This run uses the ASAP7 PDK with modified .lib files. The gates' delay, capacitance and power values were changed, so the results differ from those of the original ASAP7. The other PDK files (.lef, .gds, wire RC) are unchanged.

## src/rtl/sweep_scanner.sv

```systemverilog
// Servo sweep sequencer: steps an angle between ANGLE_MIN and ANGLE_MAX, settles,
// takes one range measurement per step and emits (angle, range, dir, tmo) samples.
module sweep_scanner #(
    parameter int ANGLE_W     = 9,
    parameter int ANGLE_MIN   = 0,
    parameter int ANGLE_MAX   = 270,
    parameter int STEP        = 5,
    parameter int DWELL_CYC   = 2000000,
    parameter int TIMEOUT_CYC = 5000000,
    parameter int RANGE_W     = 8
) (
    input  logic               clk,
    input  logic               rst,
    input  logic               start,
    input  logic               stop,
    input  logic               continuous,
    output logic [ANGLE_W-1:0] servo_angle,
    output logic               meas_req,
    input  logic               meas_valid,
    input  logic [RANGE_W-1:0] range_in,
    output logic               sample_valid,
    output logic [ANGLE_W-1:0] sample_angle,
    output logic [RANGE_W-1:0] sample_range,
    output logic               sample_dir,
    output logic               sample_tmo,
    output logic               busy,
    output logic               sweep_done,
    output logic [2:0]         state_dbg
);

    localparam int AW1       = ANGLE_W + 1;
    localparam int DWELL_W   = $clog2(DWELL_CYC + 1);
    localparam int TMO_W     = $clog2(TIMEOUT_CYC + 1);
    localparam int RESTART_I = (ANGLE_MIN + STEP > ANGLE_MAX) ? ANGLE_MAX : ANGLE_MIN + STEP;

    localparam logic [ANGLE_W-1:0] A_MIN     = ANGLE_W'(ANGLE_MIN);
    localparam logic [ANGLE_W-1:0] A_MAX     = ANGLE_W'(ANGLE_MAX);
    localparam logic [ANGLE_W-1:0] A_RESTART = ANGLE_W'(RESTART_I);
    localparam logic [AW1-1:0]     A_MIN_X   = AW1'(ANGLE_MIN);
    localparam logic [AW1-1:0]     A_MAX_X   = AW1'(ANGLE_MAX);
    localparam logic [AW1-1:0]     STEP_X    = AW1'(STEP);
    localparam logic [DWELL_W-1:0] DWELL_LAST = DWELL_W'(DWELL_CYC - 1);
    localparam logic [TMO_W-1:0]   TMO_LAST   = TMO_W'(TIMEOUT_CYC - 1);

    typedef enum logic [2:0] {
        S_IDLE    = 3'd0,
        S_SETTLE  = 3'd1,
        S_MEASURE = 3'd2,
        S_EMIT    = 3'd3,
        S_STEP    = 3'd4
    } state_t;

    state_t               state, state_n;
    logic [ANGLE_W-1:0]   angle, angle_n;
    logic                 dir, dir_n;
    logic [DWELL_W-1:0]   dwell_cnt, dwell_n;
    logic [TMO_W-1:0]     tmo_cnt, tmo_n;
    logic [ANGLE_W-1:0]   smp_angle, smp_angle_n;
    logic [RANGE_W-1:0]   smp_range, smp_range_n;
    logic                 smp_dir, smp_dir_n;
    logic                 smp_tmo, smp_tmo_n;
    logic [AW1-1:0]       up_sum, dn_diff;
    logic [ANGLE_W-1:0]   up_next, dn_next;

    // One extra bit so overshoot above ANGLE_MAX or a borrow below zero is visible before truncation.
    always_comb begin
        up_sum  = {1'b0, angle} + STEP_X;
        dn_diff = {1'b0, angle} - STEP_X;
        up_next = (up_sum > A_MAX_X) ? A_MAX : up_sum[ANGLE_W-1:0];
        dn_next = (dn_diff[ANGLE_W] || (dn_diff < A_MIN_X)) ? A_MIN : dn_diff[ANGLE_W-1:0];
    end

    always_ff @(posedge clk or posedge rst) begin
        if (rst) begin
            state     <= S_IDLE;
            angle     <= A_MIN;
            dir       <= 1'b0;
            dwell_cnt <= '0;
            tmo_cnt   <= '0;
            smp_angle <= '0;
            smp_range <= '0;
            smp_dir   <= 1'b0;
            smp_tmo   <= 1'b0;
        end else begin
            state     <= state_n;
            angle     <= angle_n;
            dir       <= dir_n;
            dwell_cnt <= dwell_n;
            tmo_cnt   <= tmo_n;
            smp_angle <= smp_angle_n;
            smp_range <= smp_range_n;
            smp_dir   <= smp_dir_n;
            smp_tmo   <= smp_tmo_n;
        end
    end

    // Sensor handshake: meas_req is high for every MEASURE cycle; a meas_valid strobe seen while
    // meas_req is high completes the transfer (range_in captured that cycle), and meas_req drops
    // the next cycle. meas_valid while meas_req is low carries no meaning and is ignored.
    always_comb begin
        state_n     = state;
        angle_n     = angle;
        dir_n       = dir;
        dwell_n     = dwell_cnt;
        tmo_n       = tmo_cnt;
        smp_angle_n = smp_angle;
        smp_range_n = smp_range;
        smp_dir_n   = smp_dir;
        smp_tmo_n   = smp_tmo;
        sweep_done  = 1'b0;

        case (state)
            S_IDLE: begin
                angle_n = A_MIN;
                if (start && !stop) begin
                    state_n = S_SETTLE;
                    dir_n   = 1'b0;
                    dwell_n = '0;
                end
            end
            S_SETTLE: begin
                if (dwell_cnt == DWELL_LAST) begin
                    state_n = S_MEASURE;
                    tmo_n   = '0;
                end else begin
                    dwell_n = dwell_cnt + DWELL_W'(1);
                end
            end
            S_MEASURE: begin
                if (meas_valid) begin
                    state_n     = S_EMIT;
                    smp_range_n = range_in;
                    smp_tmo_n   = 1'b0;
                    smp_angle_n = angle;
                    smp_dir_n   = dir;
                end else if (tmo_cnt == TMO_LAST) begin
                    state_n     = S_EMIT;
                    smp_range_n = '1;
                    smp_tmo_n   = 1'b1;
                    smp_angle_n = angle;
                    smp_dir_n   = dir;
                end else begin
                    tmo_n = tmo_cnt + TMO_W'(1);
                end
            end
            S_EMIT: begin
                state_n = S_STEP;
            end
            S_STEP: begin
                dwell_n = '0;
                if (!dir) begin
                    state_n = S_SETTLE;
                    if (angle < A_MAX) begin
                        angle_n = up_next;
                    end else begin
                        dir_n   = 1'b1;
                        angle_n = dn_next;
                    end
                end else if (angle > A_MIN) begin
                    state_n = S_SETTLE;
                    angle_n = dn_next;
                end else begin
                    sweep_done = 1'b1;
                    if (continuous) begin
                        state_n = S_SETTLE;
                        dir_n   = 1'b0;
                        angle_n = A_RESTART;
                    end else begin
                        state_n = S_IDLE;
                        angle_n = A_MIN;
                    end
                end
            end
            default: begin
                state_n = S_IDLE;
                angle_n = A_MIN;
            end
        endcase

        // Abort overrides everything; the EMIT strobe is decoded from the current state and still completes.
        if (stop && (state != S_IDLE)) begin
            state_n    = S_IDLE;
            angle_n    = A_MIN;
            dir_n      = 1'b0;
            dwell_n    = '0;
            tmo_n      = '0;
            sweep_done = 1'b0;
        end
    end

    assign servo_angle  = angle;
    assign meas_req     = (state == S_MEASURE);
    assign sample_valid = (state == S_EMIT);
    assign sample_angle = smp_angle;
    assign sample_range = smp_range;
    assign sample_dir   = smp_dir;
    assign sample_tmo   = smp_tmo;
    assign busy         = (state != S_IDLE);
    assign state_dbg    = state;

endmodule
```

## config.mk

```make
export PLATFORM = asap7
export DESIGN_NAME = sweep_scanner
export DESIGN_NICKNAME = d
export VERILOG_FILES = /design/src/rtl/sweep_scanner.sv
export SDC_FILE = /design/constraint.sdc
export NUM_CORES = 1
export LEC_CHECK = 0
export BUFFER_PORTS_ARGS = -buffer_cell BUFx2_ASAP7_75t_R
export CAP_MARGIN = 10
export CORE_MARGIN = 2
export CORE_UTILIZATION = 55
export CORNER = WC
export DETAILED_ROUTE_END_ITERATION = 6
export PLACE_DENSITY = 0.81
export SYNTH_ARGS = -nofsm -noshare
export SYNTH_HDL_FRONTEND = slang
export SYNTH_SLANG_ARGS = --single-unit
export WC_NLDM_LIB_FILES = /design/modified/asap7sc7p5t_AO_RVT_SS_nldm_211120.lib /design/modified/asap7sc7p5t_INVBUF_RVT_SS_nldm_220122.lib /design/modified/asap7sc7p5t_OA_RVT_SS_nldm_211120.lib /design/modified/asap7sc7p5t_SIMPLE_RVT_SS_nldm_211120.lib /design/modified/asap7sc7p5t_SEQ_RVT_SS_nldm_220123.lib
```

## constraint.sdc

```tcl
# times in ps, capacitances in fF
create_clock -name clk -period 1050 [get_ports clk]
set_clock_uncertainty 15 [all_clocks]
set_input_delay 105 -clock clk [delete_from_list [all_inputs] [get_ports clk]]
set_output_delay 105 -clock clk [all_outputs]
set_load 2 [all_outputs]
```

## asap7_excerpts/config.mk

```make
# Excerpt of asap7/config.mk
# The design's config.mk overrides what is set with ?=.
export DONT_USE_CELLS          = *x1p*_ASAP7* *xp*_ASAP7*
export DONT_USE_CELLS          += SDF* ICG*
export IO_PLACER_H             ?= M4
export IO_PLACER_V             ?= M5
export MIN_ROUTING_LAYER       ?= M2
export MIN_CLK_ROUTING_LAYER   ?= M4
export MAX_ROUTING_LAYER       ?= M7
```

## asap7_excerpts/tech.lef

```lef
# Excerpt of asap7/lef/asap7_tech_1x_201209.lef
LAYER M1
  TYPE ROUTING ;
  DIRECTION VERTICAL ;
  PITCH 0.036 ;
  WIDTH 0.018 ;
END M1
LAYER M2
  TYPE ROUTING ;
  DIRECTION HORIZONTAL ;
  WIDTH 0.018 ;
  PITCH 0.045 0.036 ;
END M2
LAYER M3
  TYPE ROUTING ;
  DIRECTION VERTICAL ;
  PITCH 0.036 ;
  WIDTH 0.018 ;
END M3
LAYER M4
  TYPE ROUTING ;
  DIRECTION HORIZONTAL ;
  PITCH 0.048 ;
  WIDTH 0.024 ;
END M4
LAYER M5
  TYPE ROUTING ;
  DIRECTION VERTICAL ;
  PITCH 0.048 ;
  WIDTH 0.024 ;
END M5
LAYER M6
  TYPE ROUTING ;
  DIRECTION HORIZONTAL ;
  PITCH 0.064 ;
  WIDTH 0.032 ;
END M6
LAYER M7
  TYPE ROUTING ;
  DIRECTION VERTICAL ;
  PITCH 0.064 ;
  WIDTH 0.032 ;
  TYPE ROUTING ;
  DIRECTION VERTICAL ;
END M7
# Excerpt of asap7/lef/asap7sc7p5t_28_R_1x_220121a.lef
SITE asap7sc7p5t
  CLASS CORE ;
  SIZE 0.054 BY 0.270 ;
END asap7sc7p5t
```

## asap7_excerpts/setRC.tcl

```tcl
# Excerpt of asap7/setRC.tcl
# Resistance in kohm and capacitance in fF, per um of wire. Final timing uses extracted values instead.
set_layer_rc -layer M2 -resistance 4.62311E-02 -capacitance 1.84542E-01
set_layer_rc -layer M3 -resistance 3.63251E-02 -capacitance 1.53955E-01
set_layer_rc -layer M4 -resistance 2.03083E-02 -capacitance 1.89434E-01
set_layer_rc -layer M5 -resistance 1.93005E-02 -capacitance 1.71593E-01
set_layer_rc -layer M6 -resistance 1.18619E-02 -capacitance 1.76146E-01
set_layer_rc -layer M7 -resistance 1.25311E-02 -capacitance 1.47030E-01
set_wire_rc -signal -resistance 3.23151E-02 -capacitance 1.73323E-01
set_wire_rc -clock -resistance 5.13971E-02 -capacitance 1.44549E-01
```

## asap7_excerpts/modified/cells.lib

```liberty
/* Modified .lib (not the original ASAP7 values) */
/* An excerpt, not the whole library; the values are the modified ones that the flow read. Cells:
   for some kinds of gate, the type with the most total area after synthesis (run 1). Some cells of
   the worst setup path after layout (run 1) are included. Some of that path's arcs have their delay
   table, with only the index points near the path's slews and loads. Where several tables fit an
   arc's edges, the slowest sets its delay; tables that set no delay on this path are left out. The
   other tables are samples, cut to their first index points. Units and nominal conditions, the same
   in each file, are given once. Other cells, attributes and tables are omitted. */
/* /design/modified/asap7sc7p5t_AO_RVT_SS_nldm_211120.lib (modified) */
library (asap7sc7p5t_AO_RVT_SS_nldm_211120) {
  delay_model : table_lookup;
  capacitive_load_unit (1,ff);
  leakage_power_unit : "1pW";
  time_unit : "1ps";
  voltage_unit : "1V";
  nom_voltage : 0.63;
  lu_table_template (delay_template_7x7_x1) {
    variable_1 : input_net_transition;
    variable_2 : total_output_net_capacitance;
  }
  cell (AO221x2_ASAP7_75t_R) {
    area : 0.16038;
    pin (Y) {
      direction : output;
      function : "(A1 * A2) + (B1 * B2) + (C)";
      max_capacitance : 92.16;
      timing () {
        related_pin : "A2";
        timing_sense : positive_unate;
        timing_type : combinational;
        when : "(A1 * !B1 * !B2 * !C)";
        cell_rise (delay_template_7x7_x1) {
          index_1 ("80, 160, 320");
          index_2 ("1.44, 2.88, 5.76");
          values ( \
            "98.9763, 109.288, 126.409", \
            "123.838, 134.479, 152.285", \
            "160.884, 172.659, 191.1" \
          );
        }
      }
    }
    pin (A1) {
      direction : input;
      capacitance : 0.432123;
    }
    pin (A2) {
      direction : input;
      capacitance : 0.400525;
    }
    pin (B1) {
      direction : input;
      capacitance : 0.478729;
    }
    pin (B2) {
      direction : input;
      capacitance : 0.446082;
    }
    pin (C) {
      direction : input;
      capacitance : 0.443334;
    }
  }
  cell (AO32x1_ASAP7_75t_R) {
    area : 0.11664;
    leakage_power () {
      value : 2035.38;
    }
    pin (Y) {
      direction : output;
      function : "(A1 * A2 * A3) + (B1 * B2)";
      max_capacitance : 46.08;
    }
    pin (A1) {
      direction : input;
      capacitance : 0.462308;
    }
    pin (A2) {
      direction : input;
      capacitance : 0.379025;
    }
    pin (A3) {
      direction : input;
      capacitance : 0.426842;
    }
    pin (B1) {
      direction : input;
      capacitance : 0.411238;
    }
    pin (B2) {
      direction : input;
      capacitance : 0.369363;
    }
  }
  cell (AOI221x1_ASAP7_75t_R) {
    area : 0.20412;
    pin (Y) {
      direction : output;
      function : "(!A1 * !B1 * !C) + (!A1 * !B2 * !C) + (!A2 * !B1 * !C) + (!A2 * !B2 * !C)";
      max_capacitance : 46.08;
      timing () {
        related_pin : "B1";
        timing_sense : negative_unate;
        timing_type : combinational;
        when : "(A1 * !A2 * B2 * !C)";
        cell_fall (delay_template_7x7_x1) {
          index_1 ("20, 40");
          index_2 ("2.88, 5.76");
          values ( \
            "65.9947, 105.185", \
            "76.3604, 115.599" \
          );
        }
      }
    }
    pin (A1) {
      direction : input;
      capacitance : 0.812674;
    }
    pin (A2) {
      direction : input;
      capacitance : 0.767971;
    }
    pin (B1) {
      direction : input;
      capacitance : 0.813913;
    }
    pin (B2) {
      direction : input;
      capacitance : 0.774411;
    }
    pin (C) {
      direction : input;
      capacitance : 0.808455;
    }
  }
}
/* /design/modified/asap7sc7p5t_INVBUF_RVT_SS_nldm_220122.lib (modified) */
library (asap7sc7p5t_INVBUF_RVT_SS_nldm_211120) {
  lu_table_template (delay_template_7x7_x1) {
    variable_1 : input_net_transition;
    variable_2 : total_output_net_capacitance;
  }
  power_lut_template (power_template_7x7_x1) {
    variable_1 : input_transition_time;
    variable_2 : total_output_net_capacitance;
  }
  cell (BUFx2_ASAP7_75t_R) {
    area : 0.0729;
    leakage_power () {
      value : 2376.23;
    }
    pin (Y) {
      direction : output;
      function : "A";
      max_capacitance : 92.16;
      timing () {
        related_pin : "A";
        timing_sense : positive_unate;
        timing_type : combinational;
        cell_rise (delay_template_7x7_x1) {
          index_1 ("5, 10, 20");
          index_2 ("1.44, 2.88");
          values ( \
            "28.5563, 34.7546", \
            "30.7759, 37.002", \
            "34.9795, 41.1494" \
          );
        }
      }
    }
    pin (A) {
      direction : input;
      capacitance : 0.592605;
    }
  }
  cell (INVx1_ASAP7_75t_R) {
    area : 0.04374;
    leakage_power () {
      value : 1612.32;
    }
    pin (Y) {
      direction : output;
      function : "!A";
      max_capacitance : 46.08;
      internal_power () {
        related_pin : "A";
        rise_power (power_template_7x7_x1) {
          index_1 ("5, 10");
          index_2 ("0.72, 1.44, 2.88");
          values ( \
            "0.0671149, 0.068151, 0.0688875", \
            "0.0651963, 0.0666731, 0.0675413" \
          );
        }
      }
    }
    pin (A) {
      direction : input;
      capacitance : 0.74082;
    }
  }
  cell (INVx4_ASAP7_75t_R) {
    area : 0.08748;
    pin (Y) {
      direction : output;
      function : "!A";
      max_capacitance : 184.32;
      timing () {
        related_pin : "A";
        timing_sense : negative_unate;
        timing_type : combinational;
        cell_rise (delay_template_7x7_x1) {
          index_1 ("80, 160, 320");
          index_2 ("5.76, 11.52");
          values ( \
            "49.2873, 69.4167", \
            "65.1863, 93.3462", \
            "86.0953, 124.734" \
          );
        }
      }
    }
    pin (A) {
      direction : input;
      capacitance : 2.7788;
    }
  }
}
/* /design/modified/asap7sc7p5t_OA_RVT_SS_nldm_211120.lib (modified) */
library (asap7sc7p5t_OA_RVT_SS_nldm_211120) {
  lu_table_template (delay_template_7x7_x1) {
    variable_1 : input_net_transition;
    variable_2 : total_output_net_capacitance;
  }
  power_lut_template (power_template_7x7_x1) {
    variable_1 : input_transition_time;
    variable_2 : total_output_net_capacitance;
  }
  cell (OAI21x1_ASAP7_75t_R) {
    area : 0.11664;
    leakage_power () {
      value : 2558.34;
    }
    pin (Y) {
      direction : output;
      function : "(!A1 * !A2) + (!B)";
      max_capacitance : 46.08;
      timing () {
        related_pin : "A1";
        timing_sense : negative_unate;
        timing_type : combinational;
        cell_rise (delay_template_7x7_x1) {
          index_1 ("5, 10");
          index_2 ("0.72, 1.44, 2.88");
          values ( \
            "12.6942, 16.6222, 24.3576", \
            "13.8792, 17.7886, 25.5796" \
          );
        }
      }
      internal_power () {
        related_pin : "B";
        when : "(!A1 * A2)";
        rise_power (power_template_7x7_x1) {
          index_1 ("5, 10");
          index_2 ("0.72, 1.44");
          values ( \
            "0.239488, 0.242484", \
            "0.235231, 0.238221" \
          );
        }
      }
    }
    pin (A1) {
      direction : input;
      capacitance : 1.12078;
    }
    pin (A2) {
      direction : input;
      capacitance : 0.95306;
    }
    pin (B) {
      direction : input;
      capacitance : 1.27264;
    }
  }
}
/* /design/modified/asap7sc7p5t_SIMPLE_RVT_SS_nldm_211120.lib (modified) */
library (asap7sc7p5t_SIMPLE_RVT_SS_nldm_211120) {
  lu_table_template (delay_template_7x7_x1) {
    variable_1 : input_net_transition;
    variable_2 : total_output_net_capacitance;
  }
  cell (AND2x2_ASAP7_75t_R) {
    area : 0.08748;
    leakage_power () {
      value : 4449.17;
    }
    pin (Y) {
      direction : output;
      function : "(A * B)";
      max_capacitance : 92.16;
    }
    pin (A) {
      direction : input;
      capacitance : 0.474346;
    }
    pin (B) {
      direction : input;
      capacitance : 0.519811;
    }
  }
  cell (AND3x1_ASAP7_75t_R) {
    area : 0.08748;
    pin (Y) {
      direction : output;
      function : "(A * B * C)";
      max_capacitance : 46.08;
      timing () {
        related_pin : "C";
        timing_sense : positive_unate;
        timing_type : combinational;
        cell_rise (delay_template_7x7_x1) {
          index_1 ("40, 80");
          index_2 ("0.72, 1.44, 2.88");
          values ( \
            "47.4189, 54.1957, 65.9504", \
            "54.4424, 61.4091, 73.4789" \
          );
        }
      }
    }
    pin (A) {
      direction : input;
      capacitance : 0.581588;
    }
    pin (B) {
      direction : input;
      capacitance : 0.541801;
    }
    pin (C) {
      direction : input;
      capacitance : 0.540964;
    }
  }
  cell (AND4x2_ASAP7_75t_R) {
    area : 0.11664;
    pin (Y) {
      direction : output;
      function : "(A * B * C * D)";
      max_capacitance : 92.16;
      timing () {
        related_pin : "B";
        timing_sense : positive_unate;
        timing_type : combinational;
        cell_rise (delay_template_7x7_x1) {
          index_1 ("80, 160");
          index_2 ("1.44, 2.88");
          values ( \
            "77.6922, 86.2892", \
            "94.6913, 103.51" \
          );
        }
      }
    }
    pin (A) {
      direction : input;
      capacitance : 0.585033;
    }
    pin (B) {
      direction : input;
      capacitance : 0.540754;
    }
    pin (C) {
      direction : input;
      capacitance : 0.536907;
    }
    pin (D) {
      direction : input;
      capacitance : 0.55564;
    }
  }
  cell (NAND2x1_ASAP7_75t_R) {
    area : 0.08748;
    leakage_power () {
      value : 1774.63;
    }
    pin (Y) {
      direction : output;
      function : "(!A) + (!B)";
      max_capacitance : 46.08;
      timing () {
        related_pin : "B";
        timing_sense : negative_unate;
        timing_type : combinational;
        cell_rise (delay_template_7x7_x1) {
          index_1 ("160, 320");
          index_2 ("5.76, 11.52, 23.04, 46.08");
          values ( \
            "86.2902, 122.113, 185.576, 313.461", \
            "117.266, 167.071, 239.55, 367.255" \
          );
        }
      }
    }
    pin (A) {
      direction : input;
      capacitance : 1.22087;
    }
    pin (B) {
      direction : input;
      capacitance : 1.22027;
    }
  }
  cell (NOR2x1_ASAP7_75t_R) {
    area : 0.08748;
    leakage_power () {
      value : 1609.51;
    }
    pin (Y) {
      direction : output;
      function : "(!A * !B)";
      max_capacitance : 46.08;
      timing () {
        related_pin : "A";
        timing_sense : negative_unate;
        timing_type : combinational;
        cell_rise (delay_template_7x7_x1) {
          index_1 ("5, 10");
          index_2 ("0.72, 1.44");
          values ( \
            "15.4786, 20.6402", \
            "17.2902, 22.4902" \
          );
        }
      }
    }
    pin (A) {
      direction : input;
      capacitance : 1.09064;
    }
    pin (B) {
      direction : input;
      capacitance : 1.10856;
    }
  }
  cell (OR3x1_ASAP7_75t_R) {
    area : 0.08748;
    leakage_power () {
      value : 2523.65;
    }
    pin (Y) {
      direction : output;
      function : "(A) + (B) + (C)";
      max_capacitance : 46.08;
      timing () {
        related_pin : "A";
        timing_sense : positive_unate;
        timing_type : combinational;
        cell_rise (delay_template_7x7_x1) {
          index_1 ("5, 10, 20");
          index_2 ("0.72, 1.44, 2.88");
          values ( \
            "17.1332, 21.4737, 29.7909", \
            "18.6864, 23.0482, 31.4046", \
            "21.784, 26.1227, 34.3841" \
          );
        }
      }
    }
    pin (A) {
      direction : input;
      capacitance : 0.620572;
    }
    pin (B) {
      direction : input;
      capacitance : 0.57732;
    }
    pin (C) {
      direction : input;
      capacitance : 0.577909;
    }
  }
  cell (TIEHIx1_ASAP7_75t_R) {
    area : 0.04374;
    leakage_power () {
      value : 1.99748;
    }
    pin (H) {
      direction : output;
      function : "1";
    }
  }
  cell (XNOR2x2_ASAP7_75t_R) {
    area : 0.16038;
    leakage_power () {
      value : 4493.55;
    }
    pin (Y) {
      direction : output;
      function : "(A * B) + (!A * !B)";
      max_capacitance : 92.16;
      timing () {
        related_pin : "A";
        timing_sense : positive_unate;
        timing_type : combinational;
        when : "B";
        cell_rise (delay_template_7x7_x1) {
          index_1 ("5, 10, 20");
          index_2 ("1.44, 2.88");
          values ( \
            "29.0033, 34.3559", \
            "30.207, 35.5614", \
            "32.5793, 37.9239" \
          );
        }
      }
    }
    pin (A) {
      direction : input;
      capacitance : 1.13676;
    }
    pin (B) {
      direction : input;
      capacitance : 1.08208;
    }
  }
}
/* /design/modified/asap7sc7p5t_SEQ_RVT_SS_nldm_220123.lib (modified) */
library (asap7sc7p5t_SEQ_RVT_SS_nldm_220123) {
  lu_table_template (delay_template_7x7) {
    variable_1 : input_net_transition;
    variable_2 : total_output_net_capacitance;
  }
  power_lut_template (passive_power_template_7x1) {
    variable_1 : input_transition_time;
  }
  cell (DFFASRHQNx1_ASAP7_75t_R) {
    area : 0.37908;
    leakage_power () {
      value : 8088.87;
    }
    pin (QN) {
      direction : output;
      function : "IQN";
      max_capacitance : 46.08;
      timing () {
        related_pin : "CLK";
        timing_sense : non_unate;
        timing_type : rising_edge;
        cell_fall (delay_template_7x7) {
          index_1 ("20, 40");
          index_2 ("5.76, 11.52, 23.04");
          values ( \
            "168.971, 211.458, 287.062", \
            "177.941, 220.474, 296.053" \
          );
        }
      }
    }
    pin (CLK) {
      direction : input;
      capacitance : 0.381904;
      internal_power () {
        when : "(!D * !RESETN * !SETN * !QN)";
        rise_power (passive_power_template_7x1) {
          index_1 ("5, 10, 20");
          values ( \
            "0.152833, 0.151701, 0.149908" \
          );
        }
      }
    }
    pin (D) {
      direction : input;
      capacitance : 0.464474;
    }
    pin (RESETN) {
      direction : input;
      capacitance : 0.619542;
    }
    pin (SETN) {
      direction : input;
      capacitance : 0.903241;
    }
    ff (IQN,IQNN) {
      clear : "!SETN";
      clocked_on : "CLK";
      next_state : "!D";
      preset : "!RESETN";
    }
  }
}
```

# results with the modified .lib
# Use of the excerpt's cells after synthesis (run 1)
[synth_cells_by_type] cell_type="DFFASRHQNx1" count=76 area_um2=28.810
[synth_cells_by_type] cell_type="OAI21x1" count=27 area_um2=3.149
[synth_cells_by_type] cell_type="INVx1" count=68 area_um2=2.974
[synth_cells_by_type] cell_type="AND2x2" count=25 area_um2=2.187
[synth_cells_by_type] cell_type="AND3x1" count=24 area_um2=2.100
[synth_cells_by_type] cell_type="NAND2x1" count=22 area_um2=1.925
[synth_cells_by_type] cell_type="OR3x1" count=20 area_um2=1.750
[synth_cells_by_type] cell_type="BUFx2" count=22 area_um2=1.604
[synth_cells_by_type] cell_type="AO32x1" count=13 area_um2=1.516
[synth_cells_by_type] cell_type="NOR2x1" count=16 area_um2=1.400
[synth_cells_by_type] cell_type="XNOR2x2" count=8 area_um2=1.283
[synth_cells_by_type] cell_type="AO221x2" count=3 area_um2=0.481
[synth_cells_by_type] cell_type="AND4x2" count=2 area_um2=0.233
[synth_cells_by_type] cell_type="AOI221x1" count=1 area_um2=0.204
[synth_cells_by_type] cell_type="INVx4" count=1 area_um2=0.087
[synth_cells_by_type] cell_type="TIEHIx1" count=1 area_um2=0.044
[synth_cells_by_type] cell_type="other types (25)" count=161 area_um2=19.275
[synth_cells_by_type] cell_type="all cells" count=490 area_um2=69.022

# Slew, load and delay along the final worst setup path (run 1)
# Loads are pin plus wire capacitance. Wire resistance can move a delay away from a plain table lookup.
[layout_launch] path_type="register -> register" launch_clock_arrival_ps=112.1
[layout_arcs] cell_type="DFFASRHQNx1" pins="CLK -> QN" edges="rise -> fall" input_wire_delay_ps=0.0 input_transition_ps=39.1 fanout=9 load_cap_fF=11.06 cell_delay_ps=216.4
[layout_arcs] cell_type="INVx4" pins="A -> Y" edges="fall -> rise" input_wire_delay_ps=0.4 input_transition_ps=183.8 fanout=9 load_cap_fF=5.98 cell_delay_ps=69.2
[layout_arcs] cell_type="AND4x2" pins="B -> Y" edges="rise -> rise" input_wire_delay_ps=0.9 input_transition_ps=91.3 fanout=3 load_cap_fF=2.12 cell_delay_ps=84.1
[layout_arcs] cell_type="AND3x1" pins="C -> Y" edges="rise -> rise" input_wire_delay_ps=0.1 input_transition_ps=42.2 fanout=1 load_cap_fF=0.86 cell_delay_ps=49.1
[layout_arcs] cell_type="AOI221x1" pins="B1 -> Y" edges="rise -> fall" input_wire_delay_ps=0.1 input_transition_ps=25.5 fanout=5 load_cap_fF=3.90 cell_delay_ps=82.6
[layout_arcs] cell_type="NAND2x1" pins="B -> Y" edges="fall -> rise" input_wire_delay_ps=0.2 input_transition_ps=211.8 fanout=18 load_cap_fF=14.25 cell_delay_ps=151.5
[layout_arcs] cell_type="AO221x2" pins="A2 -> Y" edges="rise -> rise" input_wire_delay_ps=2.2 input_transition_ps=214.0 fanout=1 load_cap_fF=0.71 cell_delay_ps=130.7
[layout_capture] arrival_ps=899.4 required_time_ps=1107.5 path_slack_ps=208.1

# results with the modified .lib
==> flow_summary.yaml, run 1 <==
die:
  start_util: 0.5745
  core_um2: 120.1
  die_w_um: 15.20
  die_h_um: 15.20
  io_pins: 49
  rows: 40
  die_area_um2: 231.1
logic_synthesis:
  syn_area_um2: 69.02
  ys.flop_type: "DFFASRHQNx1"
  ys_seq_area_frac: 0.4174
  yosys.area.top_type: "DFFASRHQNx1"
  ys_warn_count: 1
  yosys.area.top_type_share: 0.4174
  synth.area.top_cells: "DFFASRHQNx1 (42%), OAI21x1 (4.6%), INVx1 (4.3%)"
  netlist_instances: 490
  ys_async_sr_fraction: 1.000
  yosysUniqueCellTypes: 41
  ys_ff_latch: 76
  syn_area_per_cell_um2: 0.1409
setup_path:
  worstPathCellList: "INVx4 > AND4x2 > AND3x1 > AOI221x1 > NAND2x1 > AO221x2"
  cp-end-kind: "flip-flop"
  cp_slowest_cell: "DFFASRHQNx1"
  critPathArrivalTime_ps: 899
  critPathMaxFanout: 18
  max_stage_delay_ps: 216
  worst-setup-path-type: "reg2reg"
  critical_path_required_ps: 1108
  startpoint_type: "flip-flop"
grt:
  grt_pass1_vias: 4326
  overflow: 0
  grt.m2_usage: 0.1686
  grt_pass1_wl_um: 2142
  grt_use_total: 0.07003
  use_m4: 0.02151
  grt_max_degree: 51
  grt_busiest_layer: "M2"
  gr-usage-m3: 0.1330
cells_and_area:
  nets: 607
  areaGrowthSynthToFinish_pct: 11.39
  mostFrequentLayoutCells: "DFFASRHQNx1 (76), TIEHIx1 (76), INVx1 (67)"
  num_antenna_cells: 0
  drive_gt1_frac: 0.2910
power_and_ir_drop:
  totalPowerFinal_uw: 207.7
  ir_worst_vdd_v: 0.002015
  power_density_mw_per_mm2: 2702
  p_leak_nw: 1334
timing:
  final_max_slew_viol_count: 0
  min_period_ps: 841.9
  fmax_ghz: 1.188
  setup-tns-final_ps: 0
  rsz0062_at_grt: "no"
  fin_crit_sh: 0.8018
  max_slew_margin: 0.2415
  setup_slack_ps: 208.1
  hold_viol: 0
  worst_pin_slew_ps: 242.7
  fin_hold_ws_ps: 13.34
  setup_viol: 0
place:
  dpl.hpwl_um: 988.9
  numPortBuffers: 48
  gp_congestion: 0.5928
  dp_slack_ps: 218.8
run:
  maxCapViolCount: 0
detailed_routing:
  drtPass1Iterations: 3
  wl_um: 1334
  via_per_inst: 7.388
  routedWlPerCell_um: 1.968
  drc: 0
  dr.first_iter.drc_count: 179
  vias: 5009
  ant_nets: 0
clocking:
  cts_sinks: 76
  cts_htree_levels: 3
  path_clk_slew_ps: 42
  tritoncts: "built"
  clock-root-buffer: "BUFx4"
  cts_buffers: 9
  clockBufferDepth: 2
  insertion_delay_ps: 113
  post-cts-setup-buffers: 0
status:
  status: "finished, final reports clean"
worst_hold_path:
  hold_class: "in2reg"
[metrics by stage]
stage	cell area (µm²)	cells	util
floorplan	72.30	565	-
global placement	75.31	661	0.6268
detailed placement	75.31	661	0.6268
CTS	76.88	678	0.6399
global route	76.88	678	0.6399
finish	76.88	678	0.6399
[cell families (layout without fill, tap and decap cells)]
| group | after synthesis | count (layout) | share of synthesized area |
|---|---|---|---|
| compound gates | 128 | 128 | 0.2294 |
| xor+xnor | 12 | 12 | 0.02788 |
| buf+inv | 106 | 139 | 0.09083 |
| flops | 76 | 76 | 0.4174 |
| other cells | 1 | 76 | 0.0006337 |
| simple gates | 167 | 167 | 0.2338 |
[Yosys cell counts, types with 2 or more instances]
cell type,instances
OR2x2,12
OAI21x1,27
AND2x2,25
AO21x1,16
BUFx6f,2
OR3x1,20
NOR2x1,16
AOI22x1,9
OA21x2,20
AO221x2,3
BUFx2,22
XOR2x2,4
AND3x1,24
NAND2x1,22
XNOR2x2,8
BUFx4f,2
AOI21x1,9
OA22x2,2
OA211x2,13
OA31x2,9
AND5x1,7
AND4x2,2
NOR3x1,3
INVx2,2
OR5x1,9
AO32x1,13
BUFx3,8
OR4x1,15
AO22x1,4
DFFASRHQNx1,76
INVx1,68
AND4x1,9
[worst max-delay path, delay by kind of cell, from the launching register on]
kind | cells | cell delay [ps]
AO/OA/AOI/OAI | 2 | 213
buffers and inverters | 1 | 69
flip-flops | 1 | 216
AND/OR/NAND/NOR | 3 | 285
[sequential cells by signal, indices dropped and copies added (netlist names), 3 cells and up]
| register | count |
|---|---|
| sample_angle | 9 |
| dwell_cnt | 21 |
| tmo_cnt | 23 |
| sample_range | 8 |
| state_dbg | 3 |
| servo_angle | 9 |
[where the power goes]
group / switching, mW / internal [mW] / leakage (nW)
registers: 0.0199 / 0.0508 / 311
clock network: 0.0224 / 0.0165 / 33.5
logic: 0.0548 / 0.0419 / 990
total: 0.0971 / 0.109 / 1330
[area by class of cell]
type                       instances  area, µm²
clock buffer                      12      1.225
timing repair buffer              52      3.805
inverter                          71      3.208
fill                             634      43.26
tie                               76      3.324
multi-input combinational        307      33.90
clock inverter                     4     0.2770
sequential                        76      28.81
tap                               80      2.333
[per-layer routing]
metal	wire length, µm	up-vias
M7	0	-
M6	0	0
M5	46	0
M4	151	38
M3	644	340
M2	492	2781
M1	-	1850
[path summary, 6_finish.rpt]
kind	cells after the start	to	slack, ps	from
max in group asynchronous	4	dwell_cnt[1]	756	rst
max	6	tmo_cnt[13]	208	state_dbg[1]
min reg2reg	1	sample_range[7]	103	sample_range[7]
min	3	sample_range[3]	13	range_in[3]
min in group asynchronous	3	sample_range[2]	34	rst
max reg2reg	6	tmo_cnt[13]	208	state_dbg[1]
[timing repair]
action | in CTS | in global routing
hold buffers | 1 | 0
gates resized for setup | 0 | 0
hold endpoints to repair | 3 | 0
Note: power is estimated with default switching activity, not from simulation.
==> inputs of run 2 (changes only) <==
==> constraint.sdc (replaced) <==
# times in ps, capacitances in fF
create_clock -name clk -period 880 [get_ports clk]
set_clock_uncertainty 15 [all_clocks]
set_input_delay 88 -clock clk [delete_from_list [all_inputs] [get_ports clk]]
set_output_delay 88 -clock clk [all_outputs]
set_load 2 [all_outputs]
# results with the modified .lib
==> run 2 against run 1 <==
Against the previous run: sequential power rose by 14%; die area is the same; setup slack got worse by 96 ps; first-iteration DRC count shrank 15%; power up 20%; non-clock buffer count up 10; via count increased by 0.24%; sequential cell count unchanged; highest routed layer unchanged; wire length up 2.0%; cell area up 0.95%; final cell count rose by 1.5%.
==> flow_summary.yaml, run 2 (synthesis gave the netlist of run 1 again) <==
power_and_ir_drop:
  p_leak_nw: 1346
  ir_worst_vdd_v: 0.002716
  totalPowerFinal_uw: 248.7
  power_density_mw_per_mm2: 3204
die:
  rows: 40
  die_area_um2: 231.1
  die_w_um: 15.20
  die_h_um: 15.20
  io_pins: 49
  start_util: 0.5745
  core_um2: 120.1
place:
  dpl.hpwl_um: 999.5
  gp_congestion: 0.5944
  numPortBuffers: 48
  dp_slack_ps: 124.8
timing:
  fin_crit_sh: 0.8723
  fmax_ghz: 1.303
  hold_viol: 0
  final_max_slew_viol_count: 0
  worst_pin_slew_ps: 259.9
  fin_hold_ws_ps: 18.44
  setup_slack_ps: 112.3
  min_period_ps: 767.7
  setup-tns-final_ps: 0
  setup_viol: 0
  max_slew_margin: 0.1879
  rsz0062_at_grt: "no"
run:
  maxCapViolCount: 0
clocking:
  cts_htree_levels: 3
  holdBufCountCts: 9
  cts_resized: 0
  path_clk_slew_ps: 41
  post-cts-setup-buffers: 0
  clockBufferDepth: 2
  clock-root-buffer: "BUFx4"
  cts_sinks: 76
  tritoncts: "built"
  insertion_delay_ps: 114
  cts_buffers: 9
setup_path:
  max_stage_delay_ps: 171
  critPathLaunch: "tmo_cnt[10]"
  cp_slowest_cell: "DFFASRHQNx1"
  cp-end-kind: "flip-flop"
  startpoint_type: "flip-flop"
  worstPathCellList: "AND4x1 > AND5x2 > AND3x1 > AOI221x1 > NAND2x1 > BUFx2 > AO221x2"
  worst-setup-path-type: "reg2reg"
  critPathArrivalTime_ps: 825
  critPathMaxFanout: 21
  critical_path_required_ps: 938
  crit-reg2reg-launch: "tmo_cnt[10]"
grt:
  grt_pass1_vias: 4506
  grt_use_total: 0.07126
  grt_max_degree: 50
  overflow: 0
  grt_pass1_wl_um: 2196
cells_and_area:
  reg.largest.list: "tmo_cnt: 23 flops, dwell_cnt: 21 flops"
  largest_register_ffs: 23
  areaGrowthSynthToFinish_pct: 12.44
  nets: 617
  top_register: "tmo_cnt"
  nFillCells: 599
  mostFrequentLayoutCells: "DFFASRHQNx1 (76), TIEHIx1 (76), INVx1 (67)"
  num_antenna_cells: 0
  drive_gt1_frac: 0.3026
detailed_routing:
  routedWlPerCell_um: 1.978
  dr_wl_m4_um: 125
  drc: 0
  m2_length_um: 516
  wl_um: 1361
  ant_nets: 0
  vias: 5021
  drtPass1Iterations: 3
  via_per_inst: 7.298
  highest_layer: "M5"
  m3RoutedLength_um: 678
  dr.first_iter.drc_count: 152
status:
  status: "finished, final reports clean"
worst_hold_path:
  hold_class: "in2async"
-- run 2: cell types whose count changed in the layout (fill, tap and decap cells not counted), sizes merged --
cell,before,now
BUF,64,74
-- run 2: power breakdown --
group          total (mW)  internal (mW)  switching (mW)  leakage [nW]
Clock              0.0466         0.0197          0.0268          33.5
Combinational       0.121         0.0507          0.0696          1000
Sequential         0.0809         0.0607          0.0199           311
Total               0.249          0.131           0.116          1350
-- run 2: layer usage --
layer	track usage	vias up
M2	0.1652	2786
M1	-	1870
M6	0	0
M7	0	-
M3	0.1442	322
M5	0.02117	0
M4	0.01707	43
-- run 2: through the flow --
step                      area, µm²    util  cells
after floorplan               72.30       -    565
after global placement        75.45  0.6280    663
after detailed placement      75.45  0.6280    663
final                         77.61  0.6460    688
after CTS                     77.61  0.6460    688
after global routing          77.61  0.6460    688
-- run 2: path summary, 6_finish.rpt --
path / to / slack, ps / cells after the start
min in group clk: sample_range[3] / 29 / 4
hold reg to reg: sample_range[5] / 103 / 1
hold / removal: tmo_cnt[17] / 18 / 3
setup reg to reg: tmo_cnt[7] / 112 / 7
max in group asynchronous: state_dbg[2] / 597 / 4
setup / recovery: tmo_cnt[7] / 112 / 7
-- run 2: critical path, delay by kind of cell (launching register included) --
kind,cells,cell delay [ps]
and+or+nand+nor,4,230
AOI/OAI and AO/OA,2,203
DFF,1,171
buffers and inverters,1,103
-- run 2: area by class of cell --
class                      instances  area [µm²]  area share
clock buffer                      12       1.225     0.01578
clock inverter                     4      0.2770    0.003569
inverter                          71       3.208     0.04133
multi-input combinational        307       33.90      0.4368
sequential                        76       28.81      0.3712
tap                               80       2.333     0.03006
tie                               76       3.324     0.04283
timing repair buffer              62       4.534     0.05843
==> inputs of run 3 (changes only) <==
--- a/config.mk
+++ b/config.mk
@@ -8,10 +8,11 @@
 export BUFFER_PORTS_ARGS = -buffer_cell BUFx2_ASAP7_75t_R
 export CAP_MARGIN = 10
 export CORE_MARGIN = 2
-export CORE_UTILIZATION = 55
+export CORE_UTILIZATION = 37
 export CORNER = WC
 export DETAILED_ROUTE_END_ITERATION = 6
-export PLACE_DENSITY = 0.81
+export PLACE_DENSITY = 0.61
+export RECOVER_POWER = 25
 export SYNTH_ARGS = -nofsm -noshare
 export SYNTH_HDL_FRONTEND = slang
 export SYNTH_SLANG_ARGS = --single-unit
# results with the modified .lib
==> run 3 against run 2 <==
Against the previous run: the flow now finishes with violations (slew limit); first-iteration DRC count shrank 1.3%; maximum frequency decreased by 5.2%; die area is 35% higher; non-clock buffer count did not move; largest cell class unchanged.
==> flow_summary.yaml, run 3 (synthesis gave the netlist of run 1 again) <==
status:
  status: "complete, but fails checks"
  violations: "slew limit"
clocking:
  clock-root-buffer: "BUFx4"
  insertion_delay_ps: 115
  cts_buffers: 9
  cts_htree_levels: 3
  cts_sinks: 76
  path_clk_slew_ps: 46
  clockBufferDepth: 2
  holdBufCountCts: 9
  tritoncts: "built"
  cts_resized: 0
  post-cts-setup-buffers: 0
cells_and_area:
  drive_gt1_frac: 0.3010
  fin_cells: 706
  top_register: "tmo_cnt"
  reg.largest.list: "tmo_cnt: 23 flops, dwell_cnt: 21 flops"
  nets: 617
  num_antenna_cells: 0
  mostFrequentLayoutCells: "DFFASRHQNx1 (76), TIEHIx1 (76), INVx1 (68)"
  largest_register_ffs: 23
  areaGrowthSynthToFinish_pct: 13.03
run:
  maxCapViolCount: 0
detailed_routing:
  routedWlPerCell_um: 1.952
  via_per_inst: 7.018
  dr.first_iter.drc_count: 150
  vias: 4955
  wl_um: 1378
  drtPass1Iterations: 4
  ant_nets: 0
  drc: 0
grt:
  grt_use_total: 0.05364
  grt_busiest_layer: "M2"
  grt_max_degree: 46
  grt.m2_usage: 0.1327
  grt_pass1_vias: 4415
  overflow: 0
  use_m4: 0.01144
  gr-usage-m3: 0.1027
  grt_pass1_wl_um: 2207
power_and_ir_drop:
  power_density_mw_per_mm2: 3155
  p_int_uw: 127.6
  seqPwrFrac: 0.328
  ir_worst_vdd_v: 0.0009448
  combPwrFrac: 0.486
  switching_share: 0.4763
  p_sw_uw: 117.2
  p_leak_nw: 1345
  p_clk_frac: 0.186
timing:
  fmax_ghz: 1.234
  max_slew_margin: -0.6154
  rsz0062_at_grt: "no"
  setup-tns-final_ps: 0
  hold_viol: 0
  fin_crit_sh: 0.9205
  worst_pin_slew_ps: 516.9
  min_period_ps: 810.1
  final_max_slew_viol_count: 79
  setup_viol: 0
place:
  numPortBuffers: 48
  dpl.hpwl_um: 1006
  gp_congestion: 0.5470
  placed_cells: 681
die:
  die_w_um: 17.66
  io_pins: 49
  core_um2: 179.3
  die_area_um2: 311.8
  rows: 49
  die_h_um: 17.66
  start_util: 0.3849
setup_path:
  startpoint_type: "flip-flop"
  crit_buf_inv: 0
  worst-setup-path-type: "reg2reg"
  crit_family: "simple AND/OR/NAND/NOR gates"
  cp_slowest_cell: "DFFASRHQNx1"
  worstPathCellList: "AND4x1 > AND5x2 > AND3x1 > AOI221x1 > NAND2x1 > AO221x2"
  critPathArrivalTime_ps: 867
  critPathLaunch: "tmo_cnt[10]"
  crit-reg2reg-launch: "tmo_cnt[10]"
  max_stage_delay_ps: 169
  critical_path_required_ps: 937
  cp-end-kind: "flip-flop"
  critPathMaxFanout: 21
worst_hold_path:
  hold_class: "in2reg"
  hold_start: "range_in[6]"
-- run 3: changes by cell type in the layout (fill, tap and decap cells not counted) --
cell / change
BUFx4f: -2
INVx1: +1
INVx4: +2
INVx3: -2
BUFx3: -1
BUFx2: +1
INVx2: +1
-- run 3: power by group through the flow --
| stage | combinational [mW] | clock, mW | sequential [mW] |
|---|---|---|---|
| 2_1_floorplan | 0.104 | 0 | 0.0796 |
| 5_1_grt | 0.128 | 0.0496 | 0.0822 |
| 3_5_place_dp | 0.120 | 0 | 0.0821 |
| 3_3_place_gp | 0.119 | 0 | 0.0817 |
| 4_1_cts | 0.121 | 0.0468 | 0.0808 |
| 6_report | 0.120 | 0.0457 | 0.0807 |
-- run 3: path summary, 6_finish.rpt --
kind                              endpoint  cells past startpoint  slack (ps)
max reg2reg                    tmo_cnt[13]                      6          70
max in group asynchronous      tmo_cnt[17]                      4         379
min                        sample_range[6]                      4          26
min in group asynchronous  sample_range[6]                      3         109
min reg2reg                sample_range[1]                      1         103
max                            tmo_cnt[13]                      6          70
-- run 3: area by class of cell --
cell class | count | area, µm²
multi-input cells | 307 | 33.90
tie cells | 76 | 3.324
inverters | 71 | 3.178
well taps | 98 | 2.858
clock inverters | 6 | 0.4374
clock buffers | 10 | 0.9914
repair buffers | 62 | 4.520
flip-flops and latches | 76 | 28.81
fillers | 895 | 101.3
-- run 3: tightest hold or removal path: cells and delay by family --
kind,cells,cell delay (ps)
AO/OA/AOI/OAI,1,26
buffers and inverters,3,78
-- run 3: layer usage --
| layer | part of all wire | wire length (µm) |
|---|---|---|
| M5 | 0.020 | 28 |
| M7 | 0 | 0 |
| M2 | 0.42 | 580 |
| M6 | 0 | 0 |
| M4 | 0.075 | 103 |
| M3 | 0.48 | 666 |
-- run 3: stage by stage --
stage | hold slack, ps | total power, mW | utilization | instance area (µm²) | setup WS (ps)
6_report | 26.35 | 0.2461 | 0.4351 | 78.02 | 69.94
5_1_grt | 18.31 | 0.2594 | 0.4351 | 78.02 | 42.08
4_1_cts | 18.10 | 0.2489 | 0.4353 | 78.06 | 75.54
3_5_place_dp | 103.4 | 0.2024 | 0.4237 | 75.98 | 83.23
3_3_place_gp | 102.4 | 0.2011 | 0.4237 | 75.98 | 96.02
2_1_floorplan | 88.11 | 0.1836 | - | 72.30 | 218.6
